==> src/rtl/ladder_pkg.sv <==
// Shared types and default widths for the ladder counter and its receive-side decoder.
package ladder_pkg;

    localparam int LADDER_CW = 4;
    localparam int LADDER_PW = 8;

    typedef enum logic [1:0] {
        IDLE,
        FIRST,
        RISE,
        FALL
    } state_t;

    typedef enum logic [1:0] {
        STEP_UP,
        STEP_DN,
        STEP_BAD
    } step_t;

endpackage

==> src/rtl/ladder_decoder_if.sv <==
// Sample stream into the ladder decoder and the reconstructed shape coming back out.
interface ladder_decoder_if #(
    parameter int CW = ladder_pkg::LADDER_CW,
    parameter int PW = ladder_pkg::LADDER_PW
);

    logic          clear;
    logic          count_valid;
    logic [CW-1:0] count_in;
    logic          dir;
    logic          turn_valid;
    logic          turn_is_peak;
    logic [CW-1:0] turn_value;
    logic [PW-1:0] half_period;
    logic          amp_valid;
    logic [CW-1:0] amplitude;
    logic          locked;
    logic          step_err;

    modport master (
        output clear, count_valid, count_in,
        input  dir, turn_valid, turn_is_peak, turn_value, half_period,
               amp_valid, amplitude, locked, step_err
    );

    modport slave (
        input  clear, count_valid, count_in,
        output dir, turn_valid, turn_is_peak, turn_value, half_period,
               amp_valid, amplitude, locked, step_err
    );

endinterface

==> src/rtl/ladder_step_cls.sv <==
// Classifies one ladder step as +1, -1 or illegal using modulo-2^CW difference.
// Purely combinational; wrap-around (max->0, 0->max) is a legal single step.
module ladder_step_cls
    import ladder_pkg::*;
#(
    parameter int CW = LADDER_CW
) (
    input  logic [CW-1:0] count_in,
    input  logic [CW-1:0] last,
    output step_t         cls
);

    logic [CW-1:0] diff;

    assign diff = count_in - last;

    always_comb begin
        cls = STEP_BAD;
        if (diff == CW'(1)) begin
            cls = STEP_UP;
        end else if (diff == {CW{1'b1}}) begin
            cls = STEP_DN;
        end
    end

endmodule

==> src/rtl/ladder_decoder.sv <==
// Ladder shape monitor: turning points, direction, amplitude, half-period and lock.
// Outputs registered, one cycle after an accepted sample; no backpressure, every valid sample is taken.
module ladder_decoder
    import ladder_pkg::*;
#(
    parameter int CW = LADDER_CW,
    parameter int PW = LADDER_PW
) (
    input logic              clk,
    input logic              resetn,
    ladder_decoder_if.slave  bus
);

    state_t        state;
    logic [CW-1:0] last;
    logic [CW-1:0] peak;
    logic [CW-1:0] trough;
    logic          peak_vld;
    logic          trough_vld;
    logic [PW-1:0] per_cnt;
    logic [PW-1:0] per_inc;

    logic          dir_q;
    logic          turn_valid_q;
    logic          turn_is_peak_q;
    logic [CW-1:0] turn_value_q;
    logic [PW-1:0] half_period_q;
    logic          amp_valid_q;
    logic [CW-1:0] amplitude_q;
    logic          locked_q;
    logic          step_err_q;

    step_t         cls;
    logic          is_turn;
    logic          turn_peak;
    logic          is_bad;
    logic          have_amp;
    logic [CW-1:0] new_amp;

    ladder_step_cls #(.CW(CW)) u_cls (
        .count_in (bus.count_in),
        .last     (last),
        .cls      (cls)
    );

    assign per_inc = (per_cnt == {PW{1'b1}}) ? per_cnt : per_cnt + PW'(1);

    // Turn decode; amplitude is taken against the opposite extreme, which must already exist.
    always_comb begin
        is_turn   = 1'b0;
        turn_peak = 1'b0;
        have_amp  = 1'b0;
        new_amp   = '0;
        is_bad    = (state != IDLE) && (cls == STEP_BAD);
        if (state == RISE && cls == STEP_DN) begin
            is_turn   = 1'b1;
            turn_peak = 1'b1;
            have_amp  = trough_vld;
            new_amp   = last - trough;
        end else if (state == FALL && cls == STEP_UP) begin
            is_turn   = 1'b1;
            have_amp  = peak_vld;
            new_amp   = peak - last;
        end
    end

    always_ff @(posedge clk or negedge resetn) begin
        if (!resetn) begin
            state          <= IDLE;
            last           <= '0;
            peak           <= '0;
            trough         <= '0;
            peak_vld       <= 1'b0;
            trough_vld     <= 1'b0;
            per_cnt        <= '0;
            dir_q          <= 1'b0;
            turn_valid_q   <= 1'b0;
            turn_is_peak_q <= 1'b0;
            turn_value_q   <= '0;
            half_period_q  <= '0;
            amp_valid_q    <= 1'b0;
            amplitude_q    <= '0;
            locked_q       <= 1'b0;
            step_err_q     <= 1'b0;
        end else begin
            turn_valid_q <= 1'b0;
            step_err_q   <= 1'b0;
            if (bus.clear) begin
                state          <= IDLE;
                last           <= '0;
                peak           <= '0;
                trough         <= '0;
                peak_vld       <= 1'b0;
                trough_vld     <= 1'b0;
                per_cnt        <= '0;
                dir_q          <= 1'b0;
                turn_is_peak_q <= 1'b0;
                turn_value_q   <= '0;
                half_period_q  <= '0;
                amp_valid_q    <= 1'b0;
                amplitude_q    <= '0;
                locked_q       <= 1'b0;
            end else if (bus.count_valid) begin
                last <= bus.count_in;
                if (state == IDLE) begin
                    state   <= FIRST;
                    per_cnt <= '0;
                end else if (is_bad) begin
                    // The offending sample restarts the ladder as a fresh first sample.
                    step_err_q  <= 1'b1;
                    locked_q    <= 1'b0;
                    amp_valid_q <= 1'b0;
                    dir_q       <= 1'b0;
                    peak_vld    <= 1'b0;
                    trough_vld  <= 1'b0;
                    per_cnt     <= '0;
                    state       <= FIRST;
                end else if (is_turn) begin
                    turn_valid_q   <= 1'b1;
                    turn_is_peak_q <= turn_peak;
                    turn_value_q   <= last;
                    half_period_q  <= per_cnt;
                    per_cnt        <= PW'(1);
                    if (turn_peak) begin
                        peak     <= last;
                        peak_vld <= 1'b1;
                        dir_q    <= 1'b0;
                        state    <= FALL;
                    end else begin
                        trough     <= last;
                        trough_vld <= 1'b1;
                        dir_q      <= 1'b1;
                        state      <= RISE;
                    end
                    if (have_amp) begin
                        amplitude_q <= new_amp;
                        amp_valid_q <= 1'b1;
                        if (amp_valid_q) begin
                            locked_q <= (new_amp == amplitude_q);
                        end
                    end
                end else begin
                    per_cnt <= per_inc;
                    if (state == FIRST) begin
                        dir_q <= (cls == STEP_UP);
                        state <= (cls == STEP_UP) ? RISE : FALL;
                    end
                end
            end
        end
    end

    assign bus.dir          = dir_q;
    assign bus.turn_valid   = turn_valid_q;
    assign bus.turn_is_peak = turn_is_peak_q;
    assign bus.turn_value   = turn_value_q;
    assign bus.half_period  = half_period_q;
    assign bus.amp_valid    = amp_valid_q;
    assign bus.amplitude    = amplitude_q;
    assign bus.locked       = locked_q;
    assign bus.step_err     = step_err_q;

endmodule
==> src/flat_wrapper.sv <==
// flat-port wrapper written by rule: the top's interface ports become plain ports
module ladder_decoder_flat import ladder_pkg::*;
#(
    parameter int CW = LADDER_CW,
    parameter int PW = LADDER_PW
)
  (clk, resetn, bus_clear, bus_count_valid, bus_count_in, bus_dir, bus_turn_valid, bus_turn_is_peak, bus_turn_value, bus_half_period, bus_amp_valid, bus_amplitude, bus_locked, bus_step_err);
  ladder_decoder_if #(.CW(CW), .PW(PW)) bus_i ();
  input logic clk;
  input logic resetn;
  input wire logic [$bits(bus_i.clear)-1:0] bus_clear;
  input wire logic [$bits(bus_i.count_valid)-1:0] bus_count_valid;
  input wire logic [$bits(bus_i.count_in)-1:0] bus_count_in;
  output wire logic [$bits(bus_i.dir)-1:0] bus_dir;
  output wire logic [$bits(bus_i.turn_valid)-1:0] bus_turn_valid;
  output wire logic [$bits(bus_i.turn_is_peak)-1:0] bus_turn_is_peak;
  output wire logic [$bits(bus_i.turn_value)-1:0] bus_turn_value;
  output wire logic [$bits(bus_i.half_period)-1:0] bus_half_period;
  output wire logic [$bits(bus_i.amp_valid)-1:0] bus_amp_valid;
  output wire logic [$bits(bus_i.amplitude)-1:0] bus_amplitude;
  output wire logic [$bits(bus_i.locked)-1:0] bus_locked;
  output wire logic [$bits(bus_i.step_err)-1:0] bus_step_err;
  assign bus_i.clear = bus_clear;
  assign bus_i.count_valid = bus_count_valid;
  assign bus_i.count_in = bus_count_in;
  assign bus_dir = bus_i.dir;
  assign bus_turn_valid = bus_i.turn_valid;
  assign bus_turn_is_peak = bus_i.turn_is_peak;
  assign bus_turn_value = bus_i.turn_value;
  assign bus_half_period = bus_i.half_period;
  assign bus_amp_valid = bus_i.amp_valid;
  assign bus_amplitude = bus_i.amplitude;
  assign bus_locked = bus_i.locked;
  assign bus_step_err = bus_i.step_err;
  ladder_decoder #(.CW(CW), .PW(PW)) u_core (.clk(clk), .resetn(resetn), .bus(bus_i));
endmodule
==> config.mk <==
export PLATFORM = ihp-sg13g2
export DESIGN_NAME = ladder_decoder_flat
export DESIGN_NICKNAME = d
export VERILOG_FILES = /design/src/rtl/ladder_pkg.sv /design/src/rtl/ladder_decoder_if.sv /design/src/rtl/ladder_step_cls.sv /design/src/rtl/ladder_decoder.sv /design/src/flat_wrapper.sv
export SDC_FILE = /design/constraint.sdc
export NUM_CORES = 1
export LEC_CHECK = 0
export ABC_AREA = 1
export BUFFER_PORTS_ARGS = -buffer_cell sg13g2_buf_2
export CORE_MARGIN = 22
export CORE_UTILIZATION = 40
export CTS_CLUSTER_SIZE = 6
export DETAILED_ROUTE_END_ITERATION = 8
export PLACE_DENSITY = 0.57
export SKIP_CTS_REPAIR_TIMING = 1
export SLEW_MARGIN = 20
export SYNTH_ARGS = -nofsm -noshare
export SYNTH_HDL_FRONTEND = slang
export SYNTH_SLANG_ARGS = --single-unit
==> constraint.sdc <==
create_clock -name clk -period 2.5 [get_ports clk]
set_input_delay 0.625 -clock clk [delete_from_list [all_inputs] [get_ports clk]]
set_output_delay 0.625 -clock clk [all_outputs]
set_load 0.01 [all_outputs]
==> impl_metrics.toml, run 1 <==
[power_and_ir_drop]
switching_power_uw = 290
p_sw_share_pct = 18.9
combPwrFrac_pct = 11.6
pwr-share-seq_pct = 69.0
clkPwrFrac_pct = 19.4
vdd_drop_max_mv = 7.15
p_leak_nw = 410
intPower_mw = 1.24
cellPowerDensity_nw_per_um2 = 301

[worst_setup_path]
arrival_ns = 2.11
crit_top_cell = "nor2_2"
critPathMaxFanout = 8
crit_chain = "buf_2 > inv_1 > nand2_2 > a21oi_2 > xnor2_1 > inv_1 > nor2_2 > nand2_2 > nor2b_2 > nor2_2 > inv_2 > nor2_2 > a21oi_2 > buf_1 > nand3_1 > o21ai_1"
max_stage_delay_ns = 0.20
critPathLaunchType = "primary input"
worstSetupEndpointType = "flip-flop"
critPathSlowestCell = "buf_1"
crit_type = "in -> reg"
cp_num_buf_inv = 5
cp_top_family = "simple AND/OR/NAND/NOR gates"
required_ns = 2.60

[floorplan]
taps = 0
dieArea_um2 = 23100
io_pins = 30
core-area_um2 = 11400
start_util_pct = 41.0
die_x_um = 152
rows = 28
die_h_um = 152

[drt]
wire_per_inst_um = 22.0
drt_wl_total_um = 8180
avgViaCountPerCell = 5.60
num_vias = 2083
drc = 0
drt_iter0_drc = 89
drt_pass1_iterations = 4
ant_nets = 0

[placed_design]
port_buffers = 29
gp_congestion = 0.498
place_area_um2 = 4950
dp_hpwl_um = 6480

[synthesis]
avgSynthCellArea_um2 = 14.4
synth.top_cell.area_share_pct = 48.3
syn-num-nets = 332
synth_area_leaders = "dfrbpq_1 48%, nand2_1 11%, o21ai_1 6.4%, xnor2_1 6.2%, inv_1 5.2%"
netlist_instances = 324
yosysTopAreaCell = "dfrbpq_1"
synth_seq_cells = 46
synth_cell_types = 22
ys_warn_count = 1
ys_seq_area_share_pct = 48.3
synthesis.area_um2 = 4670

[cts]
cts_tree = "built"
cts.sinks = 46
cts_buffers = 9
clock_path_buffers = 2
cts_root_buffer = "buf_4"
clk-insertion-delay-late_ns = 0.23
cts.reportedPaths.clkPinSlew_ns = 0.05
htree_levels = 3

[layout]
nFillCells = 715
finish.utilization_pct = 44.8
drive_gt1_share_pct = 17.5
diodes = 0
post-route-cell-area_um2 = 5090
final_nets = 380
area_delta_synth_final_pct = 9.09

[grt]
grt_pass1_vias = 2238
grt_max_degree = 9
track_usage_pct = 5.13
grt_antenna_before_repair = 0
gr-total-overflow = 0
grt_pass1_wl_um = 13500

[worst_hold_path]
hold_path_class = "reg -> reg"

[job]
max_cap_viol_count = 0

[run_status]
status = "finished clean"

[timing]
worst_pin_slew_ns = 0.334
drv_slew = 0
fin_tns_setup_ns = 0
clock_skew_ns = 0.00329
fin_crit_sh_pct = 80.5
fmax_ghz = 0.497
maxSlewHeadroom_pct = 86.7
setup_viol = 0
drv_fanout = 0
grt_setup_unrepaired = "no"
final_hold_viol_count = 0
fin_crit_ns = 2.01
layer usage:
layer   track usage [%]  vias up  routed length [µm]
Metal5                0        -                   0
Metal4                0        0                  67
Metal3             8.76       19                3970
Metal2             12.1      909                4140
Metal1                -     1155                   -
logic make-up (layout without fill, tap and decap cells):
group	count (synthesis)	count (layout)	share of synthesized area, %
AO/OA/AOI/OAI	55	55	11.2
buffers and inverters	50	98	6.88
XOR/XNOR	24	24	7.46
flip-flops	46	46	48.3
AND/OR/NAND/NOR	149	149	26.2
sequential cells by signal, indices dropped and copies added (netlist names):
name                     cells
u_core.per_cnt               8
u_core.trough_vld            1
u_core.bus.amplitude         4
u_core.bus.amp_valid         1
u_core.bus.step_err          1
u_core.bus.dir               1
u_core.bus.locked            1
u_core.last                  4
u_core.bus.half_period       8
u_core.peak                  4
u_core.bus.turn_is_peak      1
u_core.bus.turn_valid        1
u_core.state                 2
u_core.bus.turn_value        4
u_core.trough                4
u_core.peak_vld              1
power by group through the flow:
stage	sequential, mW	clock (mW)	combinational, mW
finish	1.06	0.297	0.178
global route	1.06	0.336	0.202
CTS	1.06	0.311	0.179
detailed placement	1.07	0	0.178
global placement	1.07	0	0.179
floorplan	1.07	0	0.124
Yosys cell counts:
library cell and count:
nand4_1 1, xnor2_1 20, a21oi_2 4, nor2b_2 2, nor2_2 9, nor2b_1 4
dfrbpq_1 46, a21oi_1 18, nor2_1 27, xor2_1 4, nand2b_1 6, nand2_1 68
inv_2 2, nand3_1 17, nand2b_2 1, inv_1 45, nor3_1 5, buf_8 2
nand2_2 8, buf_4 1, o21ai_1 33, and2_1 1
final timing paths:
path,startpoint,endpoint,slack (ns),depth (start not counted)
worst min-delay path,u_core.bus.dir,u_core.bus.dir,0.29,2
max in group asynchronous,resetn,u_core.peak[0],1.35,3
min in group asynchronous,resetn,u_core.bus.turn_value[3],0.64,1
worst min register to register,u_core.bus.dir,u_core.bus.dir,0.29,2
worst max-delay path,bus_count_in[0],u_core.per_cnt[5],0.49,16
worst max register to register,u_core.last[0],u_core.per_cnt[5],0.65,14
placed cells by master (no fill, tap or decap):
master | netlist | final
inv_2 | 2 | 2
a21oi_1 | 18 | 18
nand2b_1 | 6 | 6
nor2b_1 | 4 | 4
nand4_1 | 1 | 1
xor2_1 | 4 | 4
nor2_1 | 27 | 27
and2_1 | 1 | 1
nand2_2 | 8 | 8
buf_2 | 0 | 30
buf_1 | 0 | 10
nor2_2 | 9 | 9
buf_4 | 1 | 9
xnor2_1 | 20 | 20
nand2b_2 | 1 | 1
o21ai_1 | 33 | 33
dfrbpq_1 | 46 | 46
nor2b_2 | 2 | 2
inv_1 | 45 | 47
nand3_1 | 17 | 17
nor3_1 | 5 | 5
nand2_1 | 68 | 68
a21oi_2 | 4 | 4
through the flow:
| stage | worst slack, ns | hold slack (ns) | power (mW) | instances |
|---|---|---|---|---|
| 2_1_floorplan | 0.665 | 0.267 | 1.19 | 324 |
| 6_report | 0.487 | 0.290 | 1.53 | 372 |
| 5_1_grt | 0.312 | 0.307 | 1.60 | 372 |
| 4_1_cts | 0.498 | 0.295 | 1.55 | 372 |
| 3_5_place_dp | 0.237 | 0.280 | 1.25 | 361 |
| 3_3_place_gp | 0.328 | 0.280 | 1.25 | 361 |
cell type report:
class | instances | area (µm²) | share of cell area [%]
Clock inverter | 2 | 10.9 | 0.214
Timing Repair Buffer | 40 | 345 | 6.77
Clock buffer | 9 | 131 | 2.57
Sequential cell | 46 | 2250 | 44.2
Multi-Input combinational cell | 228 | 2090 | 41.1
Inverter | 47 | 259 | 5.09
tightest hold or removal path, stage by stage (launching register included):
cell	delay [ns]
dfrbpq_1	0.18
nand2_1	0.04
o21ai_1	0.04
(Power assumes the default switching activity.)
==> inputs of run 2 (changes only) <==
PLACE_DENSITY = 0.59   (was 0.57)
clock period = 1.7 ns   (was 2.5 ns; I/O delays follow)
==> run 2 against run 1 <==
- setup slack got worse by 0.34 ns
- combinational power increased by 62%
- critical path depth unchanged
- global-route usage is essentially flat
- hold slack improved by 0.0042 ns
- die area unchanged
- routed wire length up 2.6%
- clock skew is 0.0050 ns higher
- final area increased by 6.8%
- critical path type unchanged
- largest power group unchanged
==> impl_metrics.toml, run 2 (synthesis results as in run 1) <==
[timing]
setup_slack_ns = 0.150
drv_fanout = 0
fin_crit_ns = 1.55
grt_setup_unrepaired = "no"
fin_crit_sh_pct = 91.2
maxSlewHeadroom_pct = 90.5
clock_skew_ns = 0.00833
drv_slew = 0
timing.hold.ws_ns = 0.294
final_hold_viol_count = 0
fmax_ghz = 0.645
fin_tns_setup_ns = 0
setup_viol = 0
worst_pin_slew_ns = 0.239

[power_and_ir_drop]
vdd_drop_max_mv = 5.09
cellPowerDensity_nw_per_um2 = 421
p_leak_nw = 396

[cts]
cts_tree = "built"
cts_buffers = 9
htree_levels = 3
cts_root_buffer = "buf_4"
clock_path_buffers = 2
cts.sinks = 46
clk-insertion-delay-late_ns = 0.24
cts.reportedPaths.clkPinSlew_ns = 0.05

[grt]
gr-total-overflow = 0
grt_max_degree = 9
track_usage_pct = 5.17
grt_antenna_before_repair = 0
grt_pass1_wl_um = 13700
grt_pass1_vias = 2331

[floorplan]
die_h_um = 152
start_util_pct = 41.0
dieArea_um2 = 23100
core-area_um2 = 11400
taps = 0
io_pins = 30
rows = 28
die_x_um = 152

[worst_setup_path]
arrival_ns = 1.66
max_stage_delay_ns = 0.15
critPathLaunchType = "primary input"
critPathSlowestCell = "xnor2_1"
crit_top_cell = "nor2_2"
cp_top_family = "simple AND/OR/NAND/NOR gates"
crit_type = "in -> reg"
crit_chain = "buf_2 > inv_1 > nand2_1 > a21oi_2 > xnor2_1 > inv_1 > nor2_2 > nand2_2 > nor2b_2 > nor2_2 > inv_2 > nor2_2 > a21oi_2 > buf_2 > nand2_1 > o21ai_1"
cp_num_buf_inv = 5
required_ns = 1.81
critPathMaxFanout = 5
worstSetupEndpointType = "flip-flop"

[placed_design]
dp_slack_ns = -0.0658
dp_hpwl_um = 6760
port_buffers = 29
gp_congestion = 0.490

[worst_hold_path]
hold_path_class = "reg -> reg"

[drt]
drc = 0
drt_wl_total_um = 8390
drt_pass1_iterations = 4
num_vias = 2218
ant_nets = 0
avgViaCountPerCell = 5.42
drt_iter0_drc = 78
wire_per_inst_um = 20.5

[layout]
nFillCells = 682
final_cell_mix = "67 x nand2_1, 46 x inv_1, 43 x dfrbpq_1"
diodes = 0
finish.utilization_pct = 47.8
multi_input_area_um2 = 2100
drive_gt1_share_pct = 18.6
final_nets = 417
area_delta_synth_final_pct = 16.5
seq_area_um2 = 2260
final_common_cell = "nand2_1"

[job]
max_cap_viol_count = 0

[run_status]
status = "finished clean"
-- run 2: final cells by class --
class | count | share of cell area [%]
Multi-Input combinational cell | 228 | 38.6
Sequential cell | 46 | 41.5
Timing Repair Buffer | 77 | 12.5
Inverter | 47 | 4.80
Clock inverter | 2 | 0.200
Clock buffer | 9 | 2.40
-- run 2: worst paths after layout --
path                                           from                  endpoint  slack, ns  cells past startpoint
min in group asynchronous                    resetn  u_core.bus.turn_value[3]       0.43                      1
min reg2reg                u_core.bus.turn_value[1]  u_core.bus.turn_value[1]       0.29                      2
min                        u_core.bus.turn_value[1]  u_core.bus.turn_value[1]       0.29                      2
max in group asynchronous                    resetn      u_core.bus.amp_valid       0.86                      3
max reg2reg                          u_core.last[0]         u_core.per_cnt[0]       0.18                     14
max                                 bus_count_in[1]         u_core.per_cnt[0]       0.15                     16
-- run 2: metal layers --
layer | wire length [µm] | share of wire [%] | vias up | track usage [%]
Metal1 | - | - | 1228 | -
Metal2 | 4250 | 51 | 976 | 12.6
Metal3 | 4060 | 48 | 14 | 8.51
Metal4 | 80 | 0.95 | 0 | 0
Metal5 | 0 | 0 | - | 0
-- run 2: per-stage QoR --
| step | std cells | area (µm²) | total power [mW] |
|---|---|---|---|
| floorplan | 324 | 4670 | 1.75 |
| global placement | 398 | 5290 | 1.86 |
| detailed placement | 398 | 5290 | 1.86 |
| CTS | 409 | 5430 | 2.30 |
| global route | 409 | 5440 | 2.38 |
| finish | 409 | 5440 | 2.29 |
-- run 2: report_power, final --
group | internal (mW) | switching [mW]
combinational | 0.122 | 0.167
sequential | 1.53 | 0.0273
clock | 0.198 | 0.245
-- run 2: tightest hold or removal path, stage by stage (launching register included) --
cell and delay, ns:
dfrbpq_1 0.18, nand2_1 0.04, o21ai_1 0.04
==> inputs of run 3 (changes only) <==
CAP_MARGIN = 15   (was unset)
CORE_UTILIZATION = 53   (was 40)
PLACE_DENSITY = 0.76   (was 0.59)
==> run 3 against run 2 <==
- critical path depth is 1 lower
- die area down 18%
- power is 0.36% lower
- maximum frequency down 0.49%
- sequential share of layout area about the same
- critical path type unchanged
==> impl_metrics.toml, run 3 (synthesis results as in run 1) <==
[power_and_ir_drop]
intPower_mw = 1.85
clkPwrFrac_pct = 19.0
combPwrFrac_pct = 12.7
p_sw_share_pct = 18.7
cellPowerDensity_nw_per_um2 = 419
switching_power_uw = 428
p_leak_nw = 213
pwr-share-seq_pct = 68.3
vdd_drop_max_mv = 6.04

[drt]
wl_metal4_um = 96
drc = 0
route.metal3.wl_um = 3790
drt_iter0_drc = 118
wl_metal2_um = 4180
avgViaCountPerCell = 5.51
num_vias = 2258
ant_nets = 0
wire_per_inst_um = 19.7
drt_wl_total_um = 8070
drt_pass1_iterations = 4

[timing]
timing.hold.ws_ns = 0.292
setup_slack_ns = 0.142
grt_setup_unrepaired = "no"
worst_pin_slew_ns = 0.229
maxSlewHeadroom_pct = 90.9
fmax_ghz = 0.642
fin_crit_ns = 1.56
drv_fanout = 0
clock_skew_ns = 0.00736
setup_viol = 0
fin_crit_sh_pct = 91.6
drv_slew = 0
final_hold_viol_count = 0

[grt]
grt_pass1_vias = 2332
grt_busiest_layer = "Metal2"
grt_antenna_before_repair = 0
grt_max_degree = 9
use_metal2_pct = 15.0
gr-total-overflow = 0
use_metal3_pct = 10.1
grt_pass1_wl_um = 13500
track_usage_pct = 6.11
metal4_usage_pct = 0

[layout]
final_nets = 418
finish.utilization_pct = 64.1
diodes = 0
final_cell_mix = "67 x nand2_1, 47 x inv_1, 44 x buf_1"
drive_gt1_share_pct = 17.8
final_common_cell = "nand2_1"
area_delta_synth_final_pct = 16.5

[worst_setup_path]
critPathSlowestCell = "xnor2_1"
crit_chain = "buf_2 > inv_1 > nand2_1 > a21oi_2 > xnor2_1 > inv_1 > nor2_2 > nand2_2 > nor2b_2 > nor2_2 > buf_1 > nor2_2 > inv_1 > buf_4 > o21ai_1"
rrSetupSlack_ns = 0.17
critPathLaunchType = "primary input"
max_stage_delay_ns = 0.15
critPathMaxFanout = 8
required_ns = 1.79
arrival_ns = 1.65
worstSetupEndpointType = "flip-flop"
crit_type = "in -> reg"

[cts]
cts.reportedPaths.clkPinSlew_ns = 0.04
cts_tree = "built"
cts.sinks = 46
cts_buffers = 9
clk-insertion-delay-late_ns = 0.23
clock_path_buffers = 2
cts_root_buffer = "buf_4"
htree_levels = 3

[placed_design]
gp_congestion = 0.491
dp_slack_ns = -0.0819
dp_hpwl_um = 6560
port_buffers = 29

[floorplan]
dieArea_um2 = 19000
start_util_pct = 55.0
die_x_um = 138
die_h_um = 138
taps = 0
rows = 24
io_pins = 30
core-area_um2 = 8490

[worst_hold_path]
hold_path_class = "reg -> reg"

[run_status]
status = "finished clean"

[job]
max_cap_viol_count = 0
run 3: changes by cell type in the layout (fill, tap and decap cells not counted), sizes merged:
cell and delta:
buf +1
run 3: cell type report:
| type | instances | area [µm²] |
|---|---|---|
| Fill cell | 464 | 3050 |
| Sequential cell | 46 | 2260 |
| Multi-Input combinational cell | 228 | 2100 |
| Timing Repair Buffer | 78 | 682 |
| Inverter | 47 | 259 |
| Clock buffer | 9 | 131 |
| Clock inverter | 2 | 10.9 |
run 3: path summary, 6_finish.rpt:
path | end | start | depth (start not counted)
min in group asynchronous | u_core.bus.half_period[4] | resetn | 1
worst min-delay path | u_core.bus.turn_value[2] | u_core.bus.turn_value[2] | 2
worst max register to register | u_core.bus.half_period[1] | u_core.last[1] | 13
worst min register to register | u_core.bus.turn_value[2] | u_core.bus.turn_value[2] | 2
worst max-delay path | u_core.bus.half_period[1] | bus_count_in[1] | 15
max in group asynchronous | u_core.last[0] | resetn | 3
run 3: metal layers:
metal	part of all wire, %	vias to the layer above
Metal5	0	-
Metal4	1.2	0
Metal3	47	22
Metal2	52	1007
Metal1	-	1229
run 3: metrics by stage:
| stage | total power, mW | instance area, µm² | setup TNS, ns | instances |
|---|---|---|---|---|
| floorplan | 1.75 | 4670 | 0 | 324 |
| global placement | 1.86 | 5290 | -0.0930 | 399 |
| detailed placement | 1.87 | 5290 | -1.21 | 399 |
| CTS | 2.29 | 5430 | 0 | 410 |
| global route | 2.37 | 5440 | 0 | 410 |
| finish | 2.28 | 5440 | 0 | 410 |
run 3: power by group through the flow:
| stage | sequential [mW] | clock (mW) | combinational [mW] |
|---|---|---|---|
| 4_1_cts | 1.56 | 0.445 | 0.291 |
| 3_5_place_dp | 1.58 | 0 | 0.290 |
| 3_3_place_gp | 1.57 | 0 | 0.285 |
| 6_report | 1.56 | 0.434 | 0.290 |
| 2_1_floorplan | 1.57 | 0 | 0.182 |
| 5_1_grt | 1.56 | 0.484 | 0.324 |
run 3: critical path, delay by kind of cell:
kind,cells,cell delay (ns)
AOI/OAI and AO/OA,2,0.20
xor gates and xnor gates,1,0.15
buffers and inverters,6,0.47
and+or+nand+nor,6,0.40
